**src/rtl/conv2_pkg.sv**
```systemverilog
// conv2_pkg: shared conv2 state encoding and default feature-map geometry
package conv2_pkg;
    typedef enum logic [2:0] {IDLE, CLEAR, FETCH, DRAIN, NEXT, DONE} state_t;
    localparam int WIDTH_DEF     = 12;
    localparam int HEIGHT_DEF    = 12;
    localparam int CHANNELS_DEF  = 3;
    localparam int FLUSH_PIX_DEF = 12;
    localparam int PIX_PER_CH    = WIDTH_DEF * HEIGHT_DEF;
endpackage

```
**src/rtl/conv2_addr_gen.sv**
```systemverilog
// conv2_addr_gen: channel/pixel counters and pool-RAM address for the conv2 sequencer
module conv2_addr_gen
    import conv2_pkg::*;
#(
    parameter int PIX       = PIX_PER_CH,
    parameter int ADDR_BITS = 10
) (
    input  logic                 clk,
    input  logic                 rst,
    input  logic                 ch_clr,
    input  logic                 pix_clr,
    input  logic                 ch_inc,
    input  logic                 en,
    output logic [1:0]           ch,
    output logic [ADDR_BITS-1:0] pix,
    output logic [ADDR_BITS-1:0] mem_addr
);
    // channel index: cleared on a fresh start, advanced between channels
    always_ff @(posedge clk) begin
        if (rst || ch_clr) ch <= '0;
        else if (ch_inc)   ch <= ch + 1'b1;
    end
    // pixel index within the channel: advances once per issued read
    always_ff @(posedge clk) begin
        if (rst || pix_clr) pix <= '0;
        else if (en)        pix <= pix + 1'b1;
    end
    assign mem_addr = ADDR_BITS'(ch) * ADDR_BITS'(PIX) + pix;
endmodule

```
**src/rtl/conv2_ctrl.sv**
```systemverilog
// conv2_ctrl: streams pooled channels from pool RAM into the conv2 window buffer
module conv2_ctrl
    import conv2_pkg::*;
#(
    parameter int WIDTH     = WIDTH_DEF,
    parameter int HEIGHT    = HEIGHT_DEF,
    parameter int CHANNELS  = CHANNELS_DEF,
    parameter int DATA_BITS = 14,
    parameter int ADDR_BITS = 10,
    parameter int FLUSH_PIX = FLUSH_PIX_DEF
) (
    input  logic                 clk,
    input  logic                 rst,
    input  logic                 start,
    input  logic                 hold,
    output logic                 busy,
    output logic                 done,
    output logic                 mem_rd_en,
    output logic [ADDR_BITS-1:0] mem_addr,
    input  logic [DATA_BITS-1:0] mem_rd_data,
    output logic                 buf_clear,
    output logic                 buf_valid_in,
    output logic [DATA_BITS-1:0] buf_data_in,
    input  logic                 buf_valid_out,
    output logic                 win_valid,
    output logic [1:0]           win_ch,
    output logic                 win_last_ch
);
    localparam int PIX     = WIDTH * HEIGHT;
    localparam int FC_BITS = $clog2(FLUSH_PIX + 1);

    state_t               state, state_nx;
    logic [1:0]           ch;
    logic [ADDR_BITS-1:0] pix;
    logic [FC_BITS-1:0]   flush_cnt;
    logic                 flush_issue;
    logic                 rd_q;
    logic                 last_ch;

    assign last_ch = ch == 2'(CHANNELS - 1);

    conv2_addr_gen #(.PIX(PIX), .ADDR_BITS(ADDR_BITS)) u_addr_gen (
        .clk      (clk),
        .rst      (rst),
        .ch_clr   (state == IDLE && start),
        .pix_clr  (state == CLEAR),
        .ch_inc   (state == NEXT && !last_ch),
        .en       (mem_rd_en),
        .ch       (ch),
        .pix      (pix),
        .mem_addr (mem_addr)
    );

    // state register
    always_ff @(posedge clk) state <= rst ? IDLE : state_nx;

    // next state and state-decoded strobes; hold only gates FETCH reads and flush issue
    always_comb begin
        state_nx    = state;
        busy        = state == CLEAR || state == FETCH || state == DRAIN || state == NEXT;
        done        = state == DONE;
        buf_clear   = state == CLEAR;
        mem_rd_en   = state == FETCH && !hold;
        flush_issue = state == DRAIN && !hold && flush_cnt < FC_BITS'(FLUSH_PIX);
        case (state)
            IDLE:    state_nx = start ? CLEAR : IDLE;
            CLEAR:   state_nx = FETCH;
            FETCH:   state_nx = (!hold && pix == ADDR_BITS'(PIX - 1)) ? DRAIN : FETCH;
            DRAIN:   state_nx = (flush_cnt == FC_BITS'(FLUSH_PIX)) ? NEXT : DRAIN;
            NEXT:    state_nx = last_ch ? DONE : CLEAR;
            DONE:    state_nx = IDLE;
            default: state_nx = IDLE;
        endcase
    end

    // flush pixels issued so far in this DRAIN; the extra terminal count lets the last one land
    always_ff @(posedge clk) begin
        if (rst || state != DRAIN) flush_cnt <= '0;
        else if (flush_issue)      flush_cnt <= flush_cnt + 1'b1;
    end

    // delivery stage lines the strobe up with the RAM's registered read data
    always_ff @(posedge clk) begin
        if (rst) begin
            rd_q         <= 1'b0;
            buf_valid_in <= 1'b0;
            win_ch       <= '0;
        end else begin
            rd_q         <= mem_rd_en;
            buf_valid_in <= mem_rd_en | flush_issue;
            win_ch       <= ch;
        end
    end

    assign buf_data_in = rd_q ? mem_rd_data : '0;
    assign win_valid   = buf_valid_out & busy;
    assign win_last_ch = win_ch == 2'(CHANNELS - 1);
endmodule

```
**config.mk**
```make
export PLATFORM = asap7
export DESIGN_NAME = conv2_ctrl
export DESIGN_NICKNAME = d
export VERILOG_FILES = /design/src/rtl/conv2_pkg.sv /design/src/rtl/conv2_addr_gen.sv /design/src/rtl/conv2_ctrl.sv
export SDC_FILE = /design/constraint.sdc
export NUM_CORES = 1
export LEC_CHECK = 0
export ABC_AREA = 1
export ABC_CLOCK_PERIOD_IN_PS = 800
export BUFFER_PORTS_ARGS = -buffer_cell BUFx2_ASAP7_75t_R
export CORE_MARGIN = 0.5
export CORE_UTILIZATION = 45
export CORNER = TC
export CTS_CLUSTER_DIAMETER = 30
export DETAILED_ROUTE_END_ITERATION = 7
export GPL_ROUTABILITY_DRIVEN = 0
export MAX_ROUTING_LAYER = M5
export PLACE_DENSITY = 0.81
export SLEW_MARGIN = 15
export SYNTH_ARGS = -nofsm -noshare
export SYNTH_HDL_FRONTEND = slang
export SYNTH_HIERARCHICAL = 1
export SYNTH_MINIMUM_KEEP_SIZE = 0
export SYNTH_SLANG_ARGS = --single-unit
```
**constraint.sdc**
```tcl
# times in ps, capacitances in fF
create_clock -name clk -period 800 [get_ports clk]
set_clock_uncertainty 10 [all_clocks]
set_input_delay 80 -clock clk [delete_from_list [all_inputs] [get_ports clk]]
set_output_delay 80 -clock clk [all_outputs]
set_load 0.5 [all_outputs]
```
==> results.cfg, run 1 <==
[logic_synthesis]
synth_top_area_frac = 0.282
syn_inst = 201
synth_cell_types = 37
synth_area_sq_um = 23.8
synth_top_area_cell = DFFHQNx1
synth_area_leaders = DFFHQNx1 (28%), NOR2x1 (11%), NAND2x1 (7.0%)
ys_ff_latch = 23
syn_area_per_cell_sq_um = 0.118
ys_warn_count = 33
syn_nets = 221
seq_area_frac_synth = 0.282

[clocking]
clock_latency_ps = 48
ctsHoldBuffers = 0
cts_resized = 0
cts_buffer_depth = 2
numCtsBuffers = 3
clock_sinks = 23
cts.htree.levels = 1
path_clk_slew_ps = 37
cts-root-buf = BUFx2
cts_setup_buffers = 0
cts_tree = built

[floorplanning]
coreArea_sq_um = 50.4
die_x_microns = 8.27
row_count = 26
start_util = 0.472
die-area_sq_um = 68.4
die_h_microns = 8.27
io_pins = 52

[setup_path]
path_cells = INVx4 > NAND2x1 > INVx1 > FAx1 > NOR2x1 > MAJx2 > XOR2x2 > BUFx2
critical-path-slowest-cell = DFFHQNx1
path_delay_family = flip-flops
rrSetupSlack_ps = 507
cp-start-kind = flip-flop
worstSetupPathType = reg -> out
worstPathArrival_ps = 328
cp_slowest_stage_delay_ps = 85
setup.worst_path.end_class = output port
cp.required_ps = 710
critPathMaxFanout = 8
worst-path-buf-inv = 3

[sta]
period_minus_slack_ps = 418
finalSetupTns_ps = 0
min_period_over_period = 0.523
timing.slew.headroom = 0.559
drv_slew = 0
finalSetupViolCount = 0
tightest_slew_ps = 141
fmax_mhz = 2390
hold_violations = 0
rsz0062_at_grt = no

[layout]
postLayoutCoreUtil = 0.569
fin_area_sq_um = 28.7
drive_above_1_share = 0.440
fin_nets = 269
syn2layout_area_growth_pct = 20.4
n_antenna_cell = 0

[run_status]
status = finished, final reports clean

[worst_hold_path]
hold_class = in -> reg

[routing]
wl_per_cell_microns = 1.20
drt_iter0_drc = 15
drt_pass1_iterations = 2
viasPerCell = 5.31
detailroute.via_count = 1594
ant_nets = 0
route.detailed.drc = 0
routed_wl_microns = 361

[grt]
grt_usage = 0.0899
overflow = 0
grt_pass1_wl_microns = 619
grt_max_degree = 15
grt_pass1_vias = 1513

[job]
cap_violations = 0

[placement]
hpwl_microns = 305
placed_cell_area_sq_um = 28.4
portBuffers = 51

[pwr]
clockPowerShare = 0.250
p_int_mw = 0.0442
power_density_mw_per_mm2 = 2100
p_sw_mw = 0.0160
comb_power_share = 0.162
total_power_mw = 0.0602
power_leakage_nw = 26.6
pwr-share-seq = 0.588
irDropWorstVdd_mv = 0.687
p_sw_frac = 0.265
-- stage by stage --
step	setup WS, ps	instances	hold slack [ps]
floorplan	471	201	42.9
global placement	446	296	44.8
detailed placement	442	296	44.8
CTS	381	300	36.7
global route	370	300	35.5
finish	382	300	37.5
-- final cells by class --
class	count	area, sq um
Timing Repair Buffer	51	3.72
Tap cell	52	1.52
Fill cell	258	21.8
Clock buffer	4	0.292
Multi-Input combinational cell	125	14.2
Sequential cell	23	6.71
Inverter	45	2.20
-- Yosys cell counts --
cell type	instances
INVx1	33
NOR2x1	29
DFFHQNx1	23
NAND2x1	19
INVx2	9
XOR2x2	9
AND3x1	8
AOI21x1	7
AND2x2	6
BUFx2	6
NOR2x2	6
OA21x2	5
AO21x1	4
OR3x1	4
AND2x4	3
NAND2x2	3
OAI21x1	3
AOI211x1	2
INVx3	2
NAND3x1	2
NAND3x2	2
AND3x2	1
AND3x4	1
AO21x2	1
AOI22x1	1
BUFx3	1
BUFx6f	1
FAx1	1
INVx4	1
MAJx2	1
NOR3x1	1
NOR3x2	1
OA211x2	1
OR2x2	1
OR4x1	1
XNOR2x2	1
XOR2x1	1
-- worst paths after layout --
check        cells past startpoint                        endpoint                     startpoint
max                              8                     mem_addr[8]  u_addr_gen/ch[0]$_SDFFE_PP0P_
min                              2            win_ch[1]$_SDFF_PP0_                            rst
max reg2reg                      6  u_addr_gen/pix[8]$_SDFFE_PP0P_            state[2]$_SDFF_PP0_
min reg2reg                      1       flush_cnt[3]$_SDFFE_PP0P_      flush_cnt[3]$_SDFFE_PP0P_
-- layout by cell type (no fill, tap or decap), drive strengths merged, types with 2 or more instances in the layout --
master,count
BUF,55
INV,45
NOR2,35
DFFHQN,23
NAND2,22
XOR2,10
AND3,10
AND2,9
AOI21,7
OA21,5
AO21,5
OR3,4
NAND3,4
OAI21,3
AOI211,2
NOR3,2
-- power by group through the flow --
stage,Sequential [mW],Combinational [mW],Clock [mW]
after global routing,0.0354,0.0103,0.0163
after detailed placement,0.0370,0.00981,0
final,0.0354,0.00976,0.0151
after floorplan,0.0367,0.00684,0
after CTS,0.0354,0.00985,0.0155
after global placement,0.0370,0.00972,0
-- logic make-up (layout without fill, tap and decap cells) --
family / after synthesis / after routing / share of synthesized area
AO/OA/AOI/OAI: 24 / 24 / 0.115
AND/OR/NAND/NOR: 88 / 88 / 0.394
XOR/XNOR: 11 / 11 / 0.0747
flip-flops: 23 / 23 / 0.282
adder cells (fa/ha/maj): 2 / 2 / 0.0141
buffers and inverters: 53 / 100 / 0.121
-- routing by layer --
layer,share of wire,GRT usage,wire (microns),up-vias
M1,-,-,-,688
M2,0.42,0.164,151,819
M3,0.44,0.132,158,75
M4,0.12,0.0265,43,12
M5,0.019,0.0135,7,0
M6,0,-,0,0
M7,0,-,0,-
-- flip-flops by register name, summed over array words and instances (netlist names) --
signal	cells
buf_valid_in	1
flush_cnt	4
rd_q	1
state	3
u_addr_gen/ch	2
u_addr_gen/pix	10
win_ch	2
Power figures use the tool's default switching activity.
==> run 2: changes to the inputs <==
--- a/config.mk
+++ b/config.mk
@@ -6,7 +6,7 @@
 export NUM_CORES = 1
 export LEC_CHECK = 0
 export ABC_AREA = 1
-export ABC_CLOCK_PERIOD_IN_PS = 800
+export ABC_CLOCK_PERIOD_IN_PS = 340
 export BUFFER_PORTS_ARGS = -buffer_cell BUFx2_ASAP7_75t_R
 export CORE_MARGIN = 0.5
 export CORE_UTILIZATION = 45
@@ -15,7 +15,7 @@
 export DETAILED_ROUTE_END_ITERATION = 7
 export GPL_ROUTABILITY_DRIVEN = 0
 export MAX_ROUTING_LAYER = M5
-export PLACE_DENSITY = 0.81
+export PLACE_DENSITY = 0.84
 export SLEW_MARGIN = 15
 export SYNTH_ARGS = -nofsm -noshare
 export SYNTH_HDL_FRONTEND = slang
==> constraint.sdc (replaced) <==
# times in ps, capacitances in fF
create_clock -name clk -period 340 [get_ports clk]
set_clock_uncertainty 10 [all_clocks]
set_input_delay 34 -clock clk [delete_from_list [all_inputs] [get_ports clk]]
set_output_delay 34 -clock clk [all_outputs]
set_load 0.5 [all_outputs]
==> run 2 against run 1 <==
Effect of this change: highest routed layer unchanged; non-clock buffer count grew 11; sequential cell count is the same; via count grew 2.6%; core utilization grew 2.3 points; largest power group unchanged.
==> results.cfg, run 2 (synthesis results as in run 1) <==
[layout]
largest_reg_flops = 10
fin_area_sq_um = 29.8
fin_nets = 280
largest_register = u_addr_gen/pix
final_cells = 311
top_regs = u_addr_gen/pix: 10 flops, flush_cnt: 4 flops, state: 3 flops
final_cell_mix = BUFx2 (54), INVx1 (32), NOR2x1 (29), DFFHQNx1 (23), NAND2x1 (18)
postLayoutCoreUtil = 0.592
syn2layout_area_growth_pct = 25.3
n_antenna_cell = 0
layout_commonest_cell = BUFx2
drive_above_1_share = 0.471

[routing]
drt_pass1_iterations = 2
wl_per_cell_microns = 1.21
m2Wirelength_microns = 155
ant_nets = 0
wl_m3_microns = 163
dr_wl_m4_microns = 51
routed_wl_microns = 377
detailroute.via_count = 1635
viasPerCell = 5.26
route.detailed.drc = 0
drt_iter0_drc = 23

[clocking]
numCtsBuffers = 3
cts.htree.levels = 1
path_clk_slew_ps = 42
clock_latency_ps = 49
cts_buffer_depth = 2
cts-root-buf = BUFx2
cts_tree = built
clock_sinks = 23

[setup_path]
path_cells = INVx4 > NAND2x2 > INVx2 > FAx1 > NOR2x1 > MAJx2 > XOR2x2 > BUFx3
cp_slowest_stage_delay_ps = 72
cp-start-kind = flip-flop
critPathMaxFanout = 3
cp.required_ps = 296
setup.worst_path.end_class = output port
critical-path-slowest-cell = DFFHQNx1
worstSetupPathType = reg -> out
worstPathArrival_ps = 291

[floorplanning]
die_x_microns = 8.27
die-area_sq_um = 68.4
start_util = 0.472
coreArea_sq_um = 50.4
die_h_microns = 8.27
row_count = 26
io_pins = 52

[placement]
dpl.cell_count = 298
placed_cell_area_sq_um = 28.5
hpwl_microns = 307
portBuffers = 51

[sta]
fmax_mhz = 2980
drv_slew = 0
rsz0062_at_grt = yes
min_period_over_period = 0.986
tightest_slew_ps = 141
finalSetupViolCount = 0
timing.slew.headroom = 0.559
period_minus_slack_ps = 335
holdWs_ps = 4.20
hold_violations = 0

[worst_hold_path]
hold_class = in -> reg

[pwr]
power_leakage_nw = 29.2
power_density_mw_per_mm2 = 5120
irDropWorstVdd_mv = 2.47
total_power_mw = 0.153

[run_status]
status = finished, final reports clean

[grt]
grt_pass1_vias = 1505
grt_usage = 0.0904
grt_max_degree = 15
grt_pass1_wl_microns = 621
overflow = 0

[job]
cap_violations = 0
-- run 2: final timing paths --
check,startpoint,end,slack [ps],cells after the start
setup reg to reg,state[2]$_SDFF_PP0_,u_addr_gen/pix[9]$_SDFFE_PP0P_,51,7
setup / recovery,u_addr_gen/ch[0]$_SDFFE_PP0P_,mem_addr[8],5,8
hold reg to reg,flush_cnt[3]$_SDFFE_PP0P_,flush_cnt[3]$_SDFFE_PP0P_,44,1
hold / removal,rst,win_ch[1]$_SDFF_PP0_,4,3
-- run 2: where the power goes --
group          switching [mW]  total (mW)  leakage [nW]  internal, mW
combinational          0.0121      0.0231          23.6        0.0110
sequential            0.00222      0.0833          5.04        0.0811
clock                  0.0249      0.0464         0.512        0.0215
-- run 2: final cells by class --
| type | count | area [sq um] |
|---|---|---|
| Multi-Input combinational cell | 125 | 14.3 |
| Tap cell | 52 | 1.52 |
| Sequential cell | 23 | 6.71 |
| Inverter | 45 | 2.22 |
| Fill cell | 265 | 20.6 |
| Timing Repair Buffer | 62 | 4.68 |
| Clock buffer | 4 | 0.423 |
-- run 2: worst max-delay path: cells and delay by family (launching register included) --
| family | cells | cell delay (ps) |
|---|---|---|
| DFF | 1 | 72 |
| xor gates and xnor gates | 1 | 32 |
| adders and majority gates | 2 | 61 |
| and+or+nand+nor | 2 | 37 |
| buffers and inverters | 3 | 39 |
-- run 2: repair_timing --
| action | in CTS | in global routing |
|---|---|---|
| hold endpoints to repair | 1 | 0 |
| endpoints found under the setup margin | 1 | 2 |
| resized for setup | 0 | 3 |
| hold buffers | 1 | 0 |
| setup buffers | 5 | 3 |
| pin swaps | 1 | 1 |
-- run 2: through the flow --
stage,TNS (ps),worst slack (ps)
finish,0,4.83
global route,-1.28,-1.28
global placement,0,46.4
floorplan,0,57.1
CTS,0,2.47
detailed placement,0,42.9
-- run 2: layer usage --
layer  up-vias  share of wire  GRT usage
M1         710              -          -
M2         831           0.41      0.166
M3          85           0.43      0.133
M4           9           0.14     0.0265
M5           0          0.019     0.0129
M6           0              0          -
M7           -              0          -
==> run 3: changes to the inputs <==
==> constraint.sdc (replaced) <==
# times in ps, capacitances in fF
create_clock -name clk -period 340 [get_ports clk]
set_clock_uncertainty 10 [all_clocks]
set_input_delay 34 -clock clk [delete_from_list [all_inputs] [get_ports clk]]
set_output_delay 34 -clock clk [all_outputs]
set_load 10 [all_outputs]
==> run 3 against run 2 <==
Effect of this change: the flow now finishes with violations (setup timing); sequential share of layout area shrank 0.066 points; cell count shrank 0.32%; hold slack lost 0.59 ps; critical endpoint unchanged; largest cell class unchanged; largest power group unchanged; highest routed layer unchanged.
==> results.cfg, run 3 (synthesis results as in run 1) <==
[layout]
drive_above_1_share = 0.469
largest_register = u_addr_gen/pix
largest_reg_flops = 10
syn2layout_area_growth_pct = 25.7
layout_commonest_cell = BUFx2
top_regs = u_addr_gen/pix: 10 flops, flush_cnt: 4 flops, state: 3 flops
final_cells = 310
n_antenna_cell = 0
final_cell_mix = BUFx2 (52), INVx1 (32), NOR2x1 (29), DFFHQNx1 (23), NAND2x1 (18)
fin_area_sq_um = 29.9
fin_nets = 279
postLayoutCoreUtil = 0.593

[run_status]
status = complete, but fails checks
violations = setup timing

[clocking]
cts-root-buf = BUFx2
clock_sinks = 23
numCtsBuffers = 3
cts.htree.levels = 1
path_clk_slew_ps = 42
clock_latency_ps = 50
cts_buffer_depth = 2
cts_tree = built

[sta]
finalSetupTns_ps = -3.32
tightest_slew_ps = 141
period_minus_slack_ps = 343
finalWorstSetupSlack_ps = -3.32
drv_slew = 0
holdWs_ps = 3.61
rsz0062_at_grt = yes
hold_violations = 0
timing.slew.headroom = 0.559
fmax_mhz = 2910
finalSetupViolCount = 1
min_period_over_period = 1.01

[grt]
grt_max_degree = 15
grt_pass1_wl_microns = 625
overflow = 0
grt_pass1_vias = 1548
grt_usage = 0.0922

[routing]
route.detailed.drc = 0
drt_pass1_iterations = 2
viasPerCell = 5.21
routed_wl_microns = 379
wl_per_cell_microns = 1.22
drt_iter0_drc = 20
detailroute.via_count = 1615
ant_nets = 0

[setup_path]
worst-path-buf-inv = 3
cp_slowest_stage_delay_ps = 72
path_cells = INVx4 > NAND2x2 > INVx2 > FAx1 > NOR2x1 > MAJx2 > XOR2x2 > BUFx6f
worstPathArrival_ps = 299
setup.worst_path.end_class = output port
cp-start-kind = flip-flop
critical-path-slowest-cell = DFFHQNx1
critPathMaxFanout = 2
cp.required_ps = 296
worstSetupPathType = reg -> out
path_delay_family = flip-flops

[placement]
place_ws_ps = 28.3
placed_cell_area_sq_um = 28.6
portBuffers = 51
hpwl_microns = 303
dpl.cell_count = 299

[pwr]
power_density_mw_per_mm2 = 5450
irDropWorstVdd_mv = 1.47
total_power_mw = 0.163
power_leakage_nw = 29.6

[floorplanning]
row_count = 26
io_pins = 52
die_h_microns = 8.27
coreArea_sq_um = 50.4
start_util = 0.472
die-area_sq_um = 68.4
die_x_microns = 8.27

[worst_hold_path]
hold_class = in -> reg

[job]
cap_violations = 0
run 3: path summary, 6_finish.rpt:
check / from / endpoint / slack [ps] / cells after the start
max: u_addr_gen/ch[0]$_SDFFE_PP0P_ / mem_addr[8] / -3 / 8
min: rst / win_ch[1]$_SDFF_PP0_ / 4 / 3
max reg2reg: state[2]$_SDFF_PP0_ / u_addr_gen/pix[8]$_SDFFE_PP0P_ / 51 / 6
min reg2reg: flush_cnt[3]$_SDFFE_PP0P_ / flush_cnt[3]$_SDFFE_PP0P_ / 44 / 1
run 3: per-layer routing:
layer | wire (microns) | GRT usage | vias to the layer above
M1 | - | - | 708
M2 | 159 | 0.168 | 826
M3 | 171 | 0.134 | 69
M4 | 41 | 0.0265 | 12
M5 | 7 | 0.0174 | 0
M6 | 0 | - | 0
M7 | 0 | - | -
run 3: power by group:
part	internal (mW)	switching, mW
sequential	0.0811	0.00224
clock	0.0215	0.0253
combinational	0.0112	0.0217
run 3: layout make-up:
cell class,instances,area [sq um]
tap,52,1.52
fill,254,20.5
timing repair buffer,61,4.77
sequential,23,6.71
multi-input combinational,125,14.3
clock buffer,4,0.423
inverter,45,2.22
run 3: timing repair:
item | in CTS | in global routing
endpoints found under the hold margin | 1 | 0
cloned | 0 | 0
hold buffers | 1 | 0
setup buffers | 4 | 2
gates resized for setup | 7 | 3
setup endpoints to repair | 2 | 3
pin swaps | 1 | 2
run 3: tightest hold or removal path: stages:
cell,delay [ps]
BUFx2,13
BUFx2,23
NOR2x1,13
